`src/rtl/seq_det_param_if.sv`:
```
// Serial receive-path bundle for seq_det_param: bit stream in, match status out.
// SEQ_DET_PROG_EN adds the run-time pattern load signals (and the SEQ_LEN parameter they need).
interface seq_det_param_if #(
    parameter int CNT_W = 8
`ifdef SEQ_DET_PROG_EN
    , parameter int SEQ_LEN = 4
`endif
);
    logic             din;
    logic             valid;
    logic             overlap;
    logic             clear;
    logic             seq_det;
    logic [CNT_W-1:0] match_cnt;
    logic             cnt_sat;
`ifdef SEQ_DET_PROG_EN
    logic [SEQ_LEN-1:0] pat_in;
    logic               pat_load;

    modport master (output din, valid, overlap, clear, pat_in, pat_load,
                    input  seq_det, match_cnt, cnt_sat);
    modport slave  (input  din, valid, overlap, clear, pat_in, pat_load,
                    output seq_det, match_cnt, cnt_sat);
`else
    modport master (output din, valid, overlap, clear,
                    input  seq_det, match_cnt, cnt_sat);
    modport slave  (input  din, valid, overlap, clear,
                    output seq_det, match_cnt, cnt_sat);
`endif
endinterface

```
`src/rtl/seq_det_param.sv`:
```
// Parametrised Moore serial sequence detector with KMP fallback and saturating match counter.
// Optional run-time programmable pattern when SEQ_DET_PROG_EN is defined.
module seq_det_param #(
    parameter int                 SEQ_LEN = 4,
    parameter logic [SEQ_LEN-1:0] PATTERN = 4'b1011,
    parameter int                 CNT_W   = 8
) (
    input logic          clk,
    input logic          rst,
    seq_det_param_if.slave bus
);
    localparam int               PW      = $clog2(SEQ_LEN);
    localparam logic [CNT_W-1:0] CNT_MAX = '1;

    // Longest pattern prefix that is a suffix of (first p pattern bits, then b).
    function automatic int next_len(input logic [SEQ_LEN-1:0] pat, input int p, input logic b);
        int   res;
        int   idx;
        logic ok;
        logic sb;
        res = 0;
        for (int k = 1; k <= SEQ_LEN; k++) begin
            ok = (k <= p + 1);
            for (int j = 0; j < SEQ_LEN; j++) begin
                if (ok && j < k) begin
                    idx = p + 1 - k + j;
                    sb  = (idx < p) ? pat[SEQ_LEN-1-idx] : b;
                    if (pat[SEQ_LEN-1-j] != sb) ok = 1'b0;
                end
            end
            if (ok) res = k;
        end
        return res;
    endfunction

    // Longest proper prefix of the pattern that is also its suffix.
    function automatic int border_len(input logic [SEQ_LEN-1:0] pat);
        int   res;
        logic ok;
        res = 0;
        for (int k = 1; k < SEQ_LEN; k++) begin
            ok = 1'b1;
            for (int j = 0; j < SEQ_LEN - 1; j++)
                if (j < k && pat[SEQ_LEN-1-j] != pat[k-1-j]) ok = 1'b0;
            if (ok) res = k;
        end
        return res;
    endfunction

    logic [PW-1:0]    p_q;
    logic [PW-1:0]    p_adv;
    logic [PW-1:0]    fallback;
    logic             last_bit;
    logic             hit;
    logic             det_q;
    logic             sat_q;
    logic [CNT_W-1:0] cnt_q;
    logic [CNT_W-1:0] cnt_inc;

`ifdef SEQ_DET_PROG_EN
    logic [SEQ_LEN-1:0] pat_q;

    assign p_adv    = PW'(next_len(pat_q, int'(p_q), bus.din));
    assign fallback = PW'(border_len(pat_q));
    assign last_bit = pat_q[0];

    always_ff @(posedge clk or posedge rst) begin
        if (rst)               pat_q <= PATTERN;
        else if (bus.pat_load) pat_q <= bus.pat_in;
    end
`else
    // Table entry (p, b) sits at index 2*p+b; the full-match entry is never used.
    function automatic logic [2*SEQ_LEN*PW-1:0] build_tab(input logic [SEQ_LEN-1:0] pat);
        logic [2*SEQ_LEN*PW-1:0] t;
        t = '0;
        for (int p = 0; p < SEQ_LEN; p++)
            for (int b = 0; b < 2; b++)
                t[(2*p+b)*PW +: PW] = PW'(next_len(pat, p, 1'(b)));
        return t;
    endfunction

    localparam logic [2*SEQ_LEN*PW-1:0] NEXT_TAB = build_tab(PATTERN);
    localparam logic [PW-1:0]           BORDER   = PW'(border_len(PATTERN));

    assign p_adv    = NEXT_TAB[(2*int'(p_q) + int'(bus.din))*PW +: PW];
    assign fallback = BORDER;
    assign last_bit = PATTERN[0];
`endif

    assign hit = (p_q == PW'(SEQ_LEN - 1)) && (bus.din == last_bit);

    // NOTE: every always_comb output gets a default first so no latch is inferred.
    always_comb begin
        cnt_inc = cnt_q;
        if (cnt_q != CNT_MAX) cnt_inc = cnt_q + 1'b1;
    end

    // NOTE: sequential state uses non-blocking assignments so all registers update together.
    always_ff @(posedge clk or posedge rst) begin
        if (rst) begin
            p_q   <= '0;
            det_q <= 1'b0;
            cnt_q <= '0;
            sat_q <= 1'b0;
        end else begin
            det_q <= 1'b0;
            if (bus.clear) begin
                p_q   <= '0;
                cnt_q <= '0;
                sat_q <= 1'b0;
            end
`ifdef SEQ_DET_PROG_EN
            else if (bus.pat_load) begin
                p_q <= '0;
            end
`endif
            else if (bus.valid) begin
                if (hit) begin
                    p_q   <= bus.overlap ? fallback : '0;
                    det_q <= 1'b1;
                    cnt_q <= cnt_inc;
                    sat_q <= (cnt_inc == CNT_MAX);
                end else begin
                    p_q <= p_adv;
                end
            end
        end
    end

    assign bus.seq_det   = det_q;
    assign bus.match_cnt = cnt_q;
    assign bus.cnt_sat   = sat_q;
endmodule

```
`src/flat_wrapper.sv`:
```
// flat-port wrapper written by rule: the top's interface ports become plain ports
module seq_det_param_flat 
#(
    parameter int                 SEQ_LEN = 4,
    parameter logic [SEQ_LEN-1:0] PATTERN = 4'b1011,
    parameter int                 CNT_W   = 8
)
  (clk, rst, bus_din, bus_valid, bus_overlap, bus_clear, bus_seq_det, bus_match_cnt, bus_cnt_sat);
  seq_det_param_if #(.CNT_W(CNT_W)) bus_i ();
  input logic clk;
  input logic rst;
  input wire logic [$bits(bus_i.din)-1:0] bus_din;
  input wire logic [$bits(bus_i.valid)-1:0] bus_valid;
  input wire logic [$bits(bus_i.overlap)-1:0] bus_overlap;
  input wire logic [$bits(bus_i.clear)-1:0] bus_clear;
  output wire logic [$bits(bus_i.seq_det)-1:0] bus_seq_det;
  output wire logic [$bits(bus_i.match_cnt)-1:0] bus_match_cnt;
  output wire logic [$bits(bus_i.cnt_sat)-1:0] bus_cnt_sat;
  assign bus_i.din = bus_din;
  assign bus_i.valid = bus_valid;
  assign bus_i.overlap = bus_overlap;
  assign bus_i.clear = bus_clear;
  assign bus_seq_det = bus_i.seq_det;
  assign bus_match_cnt = bus_i.match_cnt;
  assign bus_cnt_sat = bus_i.cnt_sat;
  seq_det_param #(.SEQ_LEN(SEQ_LEN), .PATTERN(PATTERN), .CNT_W(CNT_W)) u_core (.clk(clk), .rst(rst), .bus(bus_i));
endmodule
```
`config.mk`:
```
export PLATFORM = ihp-sg13g2
export DESIGN_NAME = seq_det_param_flat
export DESIGN_NICKNAME = d
export VERILOG_FILES = /design/src/rtl/seq_det_param_if.sv /design/src/rtl/seq_det_param.sv /design/src/flat_wrapper.sv
export SDC_FILE = /design/constraint.sdc
export NUM_CORES = 1
export LEC_CHECK = 0
export BUFFER_PORTS_ARGS = -buffer_cell sg13g2_buf_4
export CAP_MARGIN = 25
export CORE_AREA = 20 20 83 86
export DETAILED_ROUTE_END_ITERATION = 10
export DIE_AREA = 0 0 103 106
export PLACE_DENSITY = 0.44
export SLEW_MARGIN = 20
export SYNTH_ARGS = -nofsm -noshare
export SYNTH_HDL_FRONTEND = slang
export SYNTH_SLANG_ARGS = --single-unit
```
`constraint.sdc`:
```
create_clock -name clk -period 1.89 [get_ports clk]
set_input_delay 0.189 -clock clk [delete_from_list [all_inputs] [get_ports clk]]
set_output_delay 0.189 -clock clk [all_outputs]
set_load 0.1 [all_outputs]
```
==> metrics.md, run 1 <==
| Metric | Value |
|---|---|
| Root buf cell | `buf_2` |
| DRT iter0 DRCs | `50` |
| Peak supply drop | `approximately 1500 uV` |
| Starting Density | `29.2%` |
| Worst clock skew | `5.44 ps` |
| Tapcell count | `0` |
| Synthesized cell area | `approximately 1100 um^2` |
| Clock Power Share | `19.4%` |
| Synthesis Warnings | `1` |
| CTS Hold Bufs | `0` |
| Total Routing Usage GR | `3.05%` |
| Rows | `16` |
| Final Cycle Share | `54.2%` |
| Sw Share | `14.4%` |
| Status | `completed` |
| DR WL/cell | `24.7 um` |
| Fmax achieved | `975 MHz` |
| Skew-Pair Late Insertion Delay | `170 ps` |
| Max_slew headroom | `92.5%` |
| Die area | `10,900 um^2` |
| Ratio of cells with drive above 1 in the final layout | `about a quarter` |
| NetSw | `0.0000638 W` |
| Max clock buf depth | `2` |
| P_int | `0.000381 W` |
| Largest net degree at the start of global routing | `8` |
| FF+latch count, synth | `12` |
| Io pins | `16` |
| Critical path type | `flop to flop` |
| Crit path required time | `1920 ps` |
| DRT antenna net count | `0` |
| Commonest non-fill, non-tap cell in the layout | `buf_4` |
| Arrival @ worst endpoint | `1050 ps` |
| Max-fanout violation count | `0` |
| Initial antenna violation count | `0` |
| H-tree levels | `1` |
| DP Wirelength | `approximately 1.6 mm` |
| Total power | `0.000445 W` |
| Yosys top cell by area | `dfrbpq_1` |
| Layout area overhead | `21.6%` |
| CP max FO | `7` |
| Core area | `3770 um^2` |
| TritonRoute pass-1 iters | `4` |
| Slew Limit Fails | `0` |
| Vias in the first global route | `594` |
| Hold Fails Final Rpt | `0` |
| Leak | `159 nW` |
| CTS tree | `done` |
| Final setup fails | `0` |
| Synth top area share | `53.4%` |
| Die width | `just over 100 um` |
| RSZ-0062 raised after global routing | `false` |
| Number of buffers created by CTS | `3` |
| Syn Area/Cell | `16.7 um^2` |
| Total grt overflow | `0` |
| Global-route wire length before repair | `about 3.5 mm` |
| Sequential element share of the synthesized area | `53.4%` |
| Post-route DRC | `0` |
| Die Height | `106 um` |
| HP Class | `input pin to flop` |
| Max Cap Violations | `0` |
| Cells after Synth | `66` |
| Worst setup EP type | `flop` |
| Sequential power share | `77.0%` |
| Synth cell types | `21` |
| Routed WL | `a little over 2 mm` |
| Synth area leaders | `dfrbpq_1 (53%), a21oi_1 (6.6%), and2_1 (4.9%)` |
| Final #Nets | `92` |
| Crit start category | `flop` |
| Clock Sinks | `12` |
| Reg clk slew, reported paths | `about 70 ps` |
| Input/output buffers | `15` |
| Worst-Margin Slew | `roughly 190 ps` |
| Via count | `524` |
| N_diodes | `0` |
| Sum of negative setup slack | `0 ps` |
| Logic pwr share | `3.7%` |
| Gpl congestion | `about 0.48` |
| DR vias/cell | `6.24` |
| Postcts setup bufs | `0` |
| Fin crit period | `1030 ps` |
| PostCTS Resize Cnt | `0` |
| Commonest cells after routing, fill and taps aside | `buf_4 (15), dfrbpq_1 (12), a21oi_1 (8)` |
| Synth Net Count | `72` |
| Power per cell area | `332 nW/um^2` |
-- metal layers --
metal | vias to the layer above | GRT usage (%) | part of all wire [%] | routed length, um
Metal1 | 282 | - | - | -
Metal2 | 230 | 7.13 | 50 | 1040
Metal3 | 12 | 5.33 | 49 | 1020
Metal4 | 0 | 0 | 1.1 | 22
Metal5 | - | 0 | 0 | 0
-- logic make-up (layout without fill, tap and decap cells) --
group | after synthesis | in the layout | synth area share, %
and+or+nand+nor | 33 | 33 | 30.0
buffers and inverters | 7 | 25 | 4.45
DFF | 12 | 12 | 53.4
AOI/OAI and AO/OA | 14 | 14 | 12.2
-- sequential cells by signal, summed over array words and instances, names as in the netlist --
register / flops
u_core.bus.match_cnt: 8
u_core.p_q: 2
u_core.bus.cnt_sat: 1
u_core.bus.seq_det: 1
-- area by class of cell --
| type | count | area, um^2 |
|---|---|---|
| flip-flops and latches | 12 | 588 |
| multi-input cells | 47 | 464 |
| inverters | 5 | 27.2 |
| fillers | 245 | 2430 |
| repair buffers | 17 | 232 |
| clock buffers | 3 | 27.2 |
-- power groups by stage --
| stage | Sequential (W) | Clock (W) | Combinational, W |
|---|---|---|---|
| 5_1_grt | 0.000341 | 0.0000969 | 0.0000182 |
| 2_1_floorplan | 0.000349 | 0 | 0.00000715 |
| 6_report | 0.000342 | 0.0000862 | 0.0000163 |
| 3_5_place_dp | 0.000350 | 0 | 0.0000165 |
| 4_1_cts | 0.000342 | 0.0000880 | 0.0000166 |
| 3_3_place_gp | 0.000350 | 0 | 0.0000167 |
-- worst max-delay path: stages, from the launching register on --
cell and delay, ps:
dfrbpq_1 250, and3_1 190, nand4_1 160, and2_1 130, a221oi_1 160
-- path summary, 6_finish.rpt --
| check | startpoint | endpoint | slack, ps | cells after the start |
|---|---|---|---|---|
| hold / removal | bus_clear | u_core.bus.match_cnt[7] | 160 | 2 |
| setup reg to reg | u_core.bus.match_cnt[3] | u_core.bus.match_cnt[2] | 860 | 4 |
| min in group asynchronous | rst | u_core.p_q[0] | 360 | 2 |
| max in group asynchronous | rst | u_core.bus.match_cnt[3] | 1290 | 3 |
| setup / recovery | u_core.bus.match_cnt[3] | u_core.bus.match_cnt[2] | 860 | 4 |
| hold reg to reg | u_core.bus.cnt_sat | u_core.bus.cnt_sat | 310 | 2 |
-- synthesized netlist by cell type, drive strengths merged --
cell type / instances
nand2: 4
nand4: 2
nand2b: 1
a22oi: 1
nor2: 4
nand3b: 1
a21oi: 8
nor2b: 1
buf: 2
inv: 5
nand3: 3
dfrbpq: 12
a221oi: 1
and2: 6
and3: 4
nor3: 3
and4: 4
o21ai: 4
-- metrics by stage --
step	setup slack, ps	instances	hold WS [ps]	area, um^2	utilization [%]
2_1_floorplan	631	66	285	1100	-
3_3_place_gp	863	81	296	1310	34.8
3_5_place_dp	878	81	293	1310	34.8
4_1_cts	856	84	167	1340	35.5
5_1_grt	761	84	163	1340	35.5
6_report	865	84	164	1340	35.5
(Power assumes the default switching activity.)
==> run 2, diff against run 1 <==
PLACE_DENSITY = 0.46   (was 0.44)
clock period = 0.86 ns   (was 1.89 ns; I/O delays follow)
==> metrics.md, run 2 (same netlist as run 1, synthesis figures left out) <==
| Metric | Value |
|---|---|
| Die area | `10,900 um^2 (unchanged)` |
| Critical path buffer and inverter count | `1 (+1)` |
| Sequential power share | `74.7% (-2.3 points)` |
| Total grt overflow | `0 (unchanged)` |
| Crit start category | `flop` |
| CTS tree | `done` |
| Die width | `103 um (unchanged)` |
| Global-route wire length before repair | `3.77 mm (+8.0%)` |
| Number of buffers created by CTS | `3 (unchanged)` |
| DP Wirelength | `1.84 mm (+11%)` |
| Via count | `595 (+14%)` |
| Placed Cells | `97 (+20%)` |
| Rows | `16 (unchanged)` |
| Final Cycle Share | `105% (+51 points)` |
| Clock Sinks | `12 (unchanged)` |
| Layout area overhead | `43.8%` |
| RSZ-0062 raised after global routing | `true` |
| DRT iter0 DRCs | `26 (-48%)` |
| Max clock buf depth | `2 (unchanged)` |
| Critical Path, Cell by Cell | `and3_1 > buf_2 > and4_1 > a21oi_1 > nor3_2` |
| Fill cell count | `247 (+0.82%)` |
| Post-route DRC | `0 (unchanged)` |
| N_diodes | `0 (unchanged)` |
| Fmax achieved | `1110 MHz (+14%)` |
| P_int | `0.000856 W (+120%)` |
| Die Height | `106 um (unchanged)` |
| Worst setup EP type | `flop` |
| Max Cap Violations | `0 (unchanged)` |
| Slew Limit Fails | `0 (unchanged)` |
| Io pins | `16 (unchanged)` |
| Sum of negative setup slack | `-169 ps (-169 ps)` |
| Input/output buffers | `15 (unchanged)` |
| DR vias/cell | `5.61 (-10%)` |
| R2R Setup Slk | `-40 ps (-910 ps)` |
| Commonest cells after routing, fill and taps aside | `buf_1 (20), buf_4 (14), dfrbpq_2 (7)` |
| Vias in the first global route | `622 (+4.7%)` |
| Total Routing Usage GR | `3.28% (+0.23 points)` |
| CP max FO | `3 (-4)` |
| Reg clk slew, reported paths | `80 ps (about the same)` |
| Clock Power Share | `20.6% (+1.2 points)` |
| Max_slew headroom | `93.8% (+1.3 points)` |
| Logic pwr share | `4.7% (+1.0 points)` |
| Final setup fails | `6 (+6)` |
| DRT antenna net count | `0 (unchanged)` |
| Arrival @ worst endpoint | `950 ps (-100 ps)` |
| H-tree levels | `1 (unchanged)` |
| Initial antenna violation count | `0 (unchanged)` |
| Core area | `3770 um^2 (unchanged)` |
| Ratio of cells with drive above 1 in the final layout | `36.8% (+13 points)` |
| Skew-Pair Late Insertion Delay | `170 ps (about the same)` |
| Final worst slack | `-41.5 ps (-906 ps)` |
| HP Class | `input pin to flop` |
| Worst-Margin Slew | `156 ps (-32.2 ps)` |
| TritonRoute pass-1 iters | `4 (unchanged)` |
| Slowest-stage cell, CP | `dfrbpq_2` |
| DR WL/cell | `22.6 um (-8.6%)` |
| Status | `complete, but fails checks` |
| Fin cells | `106 (+26%)` |
| Leak | `144 nW (-9.1%)` |
| Hold Fails Final Rpt | `0 (unchanged)` |
| Failing checks | `negative setup slack` |
| Starting Density | `29.2% (unchanged)` |
| Post-DP Area | `1460 um^2 (+11%)` |
| Max-fanout violation count | `0 (unchanged)` |
| CP delay by family, top | `simple AND/OR/NAND/NOR gates` |
| Max reg flops | `8 (unchanged)` |
| Worst clock skew | `2.91 ps (-2.53 ps)` |
| Final #Nets | `113 (+23%)` |
| Sw Share | `14.9% (+0.50 points)` |
| Power per cell area | `635 nW/um^2 (+91%)` |
| Min Hold Slack | `74.3 ps (-89.7 ps)` |
| Tapcell count | `0 (unchanged)` |
| Commonest non-fill, non-tap cell in the layout | `buf_1` |
| Slowest Stage Delay on Critical Path | `200 ps (-50 ps)` |
| Peak supply drop | `4550 uV (+200%)` |
| Critical path type | `flop to flop` |
| NetSw | `0.000149 W (+130%)` |
| Largest net degree at the start of global routing | `9 (+1)` |
| Routed WL | `2.40 mm (+15%)` |
| Fin crit period | `902 ps (-124 ps)` |
| Root buf cell | `buf_2` |
| Post-route cell area | `1580 um^2 (+18%)` |
| Total power | `0.00101 W (+130%)` |
| Gpl congestion | `0.489 (+2.1%)` |
| Crit path required time | `910 ps (-1010 ps)` |
run 2: worst paths after layout:
| kind | cells past startpoint | endpoint | startpoint |
|---|---|---|---|
| hold / removal | 2 | u_core.bus.match_cnt[7] | bus_clear |
| max in group asynchronous | 3 | u_core.bus.seq_det | rst |
| setup reg to reg | 5 | u_core.bus.match_cnt[4] | u_core.bus.match_cnt[3] |
| hold reg to reg | 2 | u_core.bus.cnt_sat | u_core.bus.cnt_sat |
| setup / recovery | 5 | u_core.bus.match_cnt[4] | u_core.bus.match_cnt[3] |
| min in group asynchronous | 2 | u_core.bus.match_cnt[2] | rst |
run 2: layer usage:
layer	global-route usage, %	wire length (um)	vias up
Metal3	5.56	1100	8
Metal5	0	0	-
Metal2	7.91	1260	262
Metal1	-	-	325
Metal4	0	37	0
run 2: what timing repair did:
| action | CTS | global route |
|---|---|---|
| gates resized for setup | 1 | 11 |
| pin swaps | 9 | 6 |
| hold buffers | 0 | 0 |
| setup endpoints to repair | 6 | 10 |
| setup buffers | 4 | 1 |
run 2: stage by stage:
| step | util [%] | setup WS (ps) |
|---|---|---|
| floorplan | - | -208 |
| global placement | 38.6 | -31.9 |
| detailed placement | 38.6 | -65.0 |
| CTS | 40.3 | -58.5 |
| global route | 42.0 | -94.6 |
| finish | 42.0 | -41.5 |
run 2: power groups by stage:
stage	Clock, W	Sequential [W]	Combinational, W
after global routing	0.000239	0.000748	0.0000522
final	0.000207	0.000752	0.0000469
after global placement	0	0.000769	0.0000459
after floorplan	0	0.000770	0.0000157
after detailed placement	0	0.000769	0.0000464
after CTS	0.000217	0.000750	0.0000464
run 2: layout make-up:
| cell class | count | area, um^2 | share of cell area [%] |
|---|---|---|---|
| inverters | 5 | 27.2 | 1.72 |
| clock buffers | 4 | 34.5 | 2.18 |
| multi-input cells | 47 | 506 | 32.0 |
| flip-flops and latches | 12 | 601 | 37.9 |
| repair buffers | 38 | 415 | 26.2 |
==> run 3, diff against run 2 <==
ABC_AREA = 1   (was default)
PLACE_DENSITY = 0.48   (was 0.46)
RECOVER_POWER = 50   (was default)
==> metrics.md, run 3 <==
| Metric | Value |
|---|---|
| Status | `complete, but fails checks` |
| Failing checks | `negative setup slack` |
| Sequential element share of the synthesized area | `50.0% (-3.4 points)` |
| Die Height | `106 um (unchanged)` |
| Max clock buf depth | `2 (unchanged)` |
| Skew-Pair Late Insertion Delay | `170 ps (about the same)` |
| Max reg flops | `8 (unchanged)` |
| CP endpoint | `u_core.bus.match_cnt[5]` |
| Core area | `3770 um^2 (unchanged)` |
| Post-route DRC | `0 (unchanged)` |
| Peak supply drop | `5980 uV (+31%)` |
| Vias in the first global route | `671 (+7.9%)` |
| Via count | `650 (+9.2%)` |
| Synth area leaders | `dfrbpq_1 (50%), o21ai_1 (11%), nand2_1 (9.3%)` |
| Input/output buffers | `15 (unchanged)` |
| Slew Limit Fails | `0 (unchanged)` |
| Largest net degree at the start of global routing | `9 (unchanged)` |
| Global-route wire length before repair | `3.92 mm (+3.8%)` |
| Reg-to-Reg End | `u_core.bus.match_cnt[5]` |
| Max-fanout violation count | `0 (unchanged)` |
| Synthesized cell area | `1180 um^2 (+6.8%)` |
| CTS tree | `done` |
| R2R Setup Slk | `-210 ps (-170 ps)` |
| Total grt overflow | `0 (unchanged)` |
| Gpl congestion | `0.494 (+1.1%)` |
| Main flop type after synthesis | `dfrbpq_1` |
| Worst-Margin Slew | `237 ps (+81.7 ps)` |
| DR WL/cell | `18.6 um (-18%)` |
| CP max FO | `6 (+3)` |
| Layout area overhead | `40.0%` |
| Synth top area share | `50.0% (-3.4 points)` |
| Reg2reg path depth | `7 (+2)` |
| Commonest non-fill, non-tap cell in the layout | `buf_1` |
| Synth cell types | `15 (-29%)` |
| Tapcell count | `0 (unchanged)` |
| Starting Density | `31.2% (+2.0 points)` |
| Worst clock skew | `5.48 ps (+2.57 ps)` |
| Synth Net Count | `87 (+21%)` |
| Cells after Synth | `81 (+23%)` |
| Ratio of cells with drive above 1 in the final layout | `22.0% (-15 points)` |
| Initial antenna violation count | `0 (unchanged)` |
| Worst setup EP type | `flop` |
| Fin cells | `127 (+20%)` |
| Final #Nets | `134 (+19%)` |
| DP Wirelength | `1.93 mm (+5.0%)` |
| Most frequent cell after synthesis | `nand2_1` |
| Critical path type | `flop to flop` |
| H-tree levels | `1 (unchanged)` |
| Syn Area/Cell | `14.5 um^2 (-13%)` |
| Fmax achieved | `937 MHz (-15%)` |
| Fin crit period | `1070 ps (+165 ps)` |
| Crit start category | `flop` |
| Root buf cell | `buf_2` |
| RSZ-0062 raised after global routing | `true` |
| Crit path required time | `900 ps (about the same)` |
| Die area | `10,900 um^2 (unchanged)` |
| Power per cell area | `610 nW/um^2 (-4.0%)` |
| Worst setup startpoint | `u_core.bus.match_cnt[0]` |
| Min Hold Slack | `137 ps (+62.8 ps)` |
| Final Cycle Share | `124% (+19 points)` |
| Placed Cells | `120 (+24%)` |
| FF+latch count, synth | `12 (unchanged)` |
| Slowest-stage cell, CP | `dfrbpq_2` |
| Commonest cells after routing, fill and taps aside | `buf_1 (27), nand2_1 (14), o21ai_1 (14), buf_4 (14), inv_1 (13)` |
| Rows | `16 (unchanged)` |
| Max_slew headroom | `90.5% (-3.3 points)` |
| Final setup fails | `9 (+3)` |
| Dpl ws | `-177 ps (-112 ps)` |
| Critical Path, Cell by Cell | `nand3_1 > nor3_2 > nand3_1 > nor2b_2 > buf_1 > o21ai_1 > o21ai_1` |
| Final worst slack | `-207 ps (-165 ps)` |
| Hold Fails Final Rpt | `0 (unchanged)` |
| Number of buffers created by CTS | `3 (unchanged)` |
| Arrival @ worst endpoint | `1110 ps (+160 ps)` |
| Yosys top cell by area | `dfrbpq_1` |
| Routed WL | `2.36 mm (-1.7%)` |
| Synthesis Warnings | `1 (unchanged)` |
| Die width | `103 um (unchanged)` |
| Final core utilization | `43.6% (+1.6 points)` |
| N_diodes | `0 (unchanged)` |
| DRT iter0 DRCs | `19 (-27%)` |
| Reg2reg start | `u_core.bus.match_cnt[0]` |
| DR vias/cell | `5.12 (-8.8%)` |
| Top cells by count, synth | `nand2_1 (15), o21ai_1 (14), inv_1 (13), dfrbpq_1 (12), nor2_1 (5)` |
| HP Class | `input pin to flop` |
| Slowest Stage Delay on Critical Path | `210 ps (about the same)` |
| Reg clk slew, reported paths | `70 ps (about the same)` |
| Total Routing Usage GR | `3.35% (+0.067 points)` |
| Max Cap Violations | `0 (unchanged)` |
| DRT antenna net count | `0 (unchanged)` |
| Leak | `139 nW (-3.6%)` |
| Io pins | `16 (unchanged)` |
| TritonRoute pass-1 iters | `3 (-1)` |
| Clock Sinks | `12 (unchanged)` |
==> run 3: changes by cell type after synthesis, moves of 2 or more <==
cell and change:
nand2_1 +11, and4_1 -3, and2_1 -6, xnor2_1 +4
nor3_1 -2, o21ai_1 +10, and3_1 -3, inv_1 +8
a21oi_1 -4
==> run 3: logic make-up (layout without fill, tap and decap cells) <==
group           after synthesis  in the layout  synth area share, %
buf+inv                      13             59                 6.02
simple gates                 34             34                 25.2
flops                        12             12                 50.0
compound gates               18             18                 13.9
xor+xnor                      4              4                 4.94
==> run 3: report_power, final <==
part            total, W  internal (W)  switching [W]
registers       0.000756      0.000754     0.00000170
clock network   0.000199     0.0000829       0.000116
logic          0.0000483     0.0000209      0.0000273
total            0.00100      0.000858       0.000145
==> run 3: how the worst min path moves through the flow <==
stage | start | end | depth (start not counted)
after floorplan | bus_clear | u_core.bus.seq_det | 1
final | bus_clear | u_core.bus.match_cnt[7] | 4
after global routing | bus_clear | u_core.bus.match_cnt[7] | 4
after detailed placement | u_core.bus.cnt_sat | u_core.bus.cnt_sat | 2
after CTS | bus_clear | u_core.bus.match_cnt[7] | 4
after global placement | u_core.bus.cnt_sat | u_core.bus.cnt_sat | 2
==> run 3: metrics by stage <==
stage / setup TNS [ps] / cell area [um^2] / power [W]
6_report: -1310 / 1650 / 0.00100
4_1_cts: -1160 / 1630 / 0.00101
3_5_place_dp: -1050 / 1580 / 0.000823
5_1_grt: -2080 / 1650 / 0.00103
2_1_floorplan: -2520 / 1180 / 0.000792
3_3_place_gp: -905 / 1580 / 0.000823
==> run 3: final cells by class <==
type / instances / area (um^2)
Clock buffer: 4 / 34.5
Inverter: 13 / 70.8
Multi-Input combinational cell: 56 / 528
Sequential cell: 12 / 597
Fill cell: 241 / 2130
Timing Repair Buffer: 42 / 415
==> run 3: critical path: cells and delay by family, from the launching register on <==
family	cells	cell delay, ps
AO/OA/AOI/OAI	2	110
buffers and inverters	1	100
flip-flops	1	210
AND/OR/NAND/NOR	4	520
==> run 3: what timing repair did <==
| action | CTS | global route |
|---|---|---|
| hold buffers | 0 | 0 |
| pin swaps | 4 | 2 |
| gates resized for setup | 1 | 2 |
| endpoints found under the setup margin | 9 | 9 |
| setup buffers | 1 | 3 |
==> run 3: routing by layer <==
| metal | share of wire, % | track usage, % | wire, um |
|---|---|---|---|
| Metal5 | 0 | 0 | 0 |
| Metal4 | 0.51 | 0 | 12 |
| Metal3 | 44 | 4.77 | 1040 |
| Metal2 | 55 | 9.33 | 1300 |
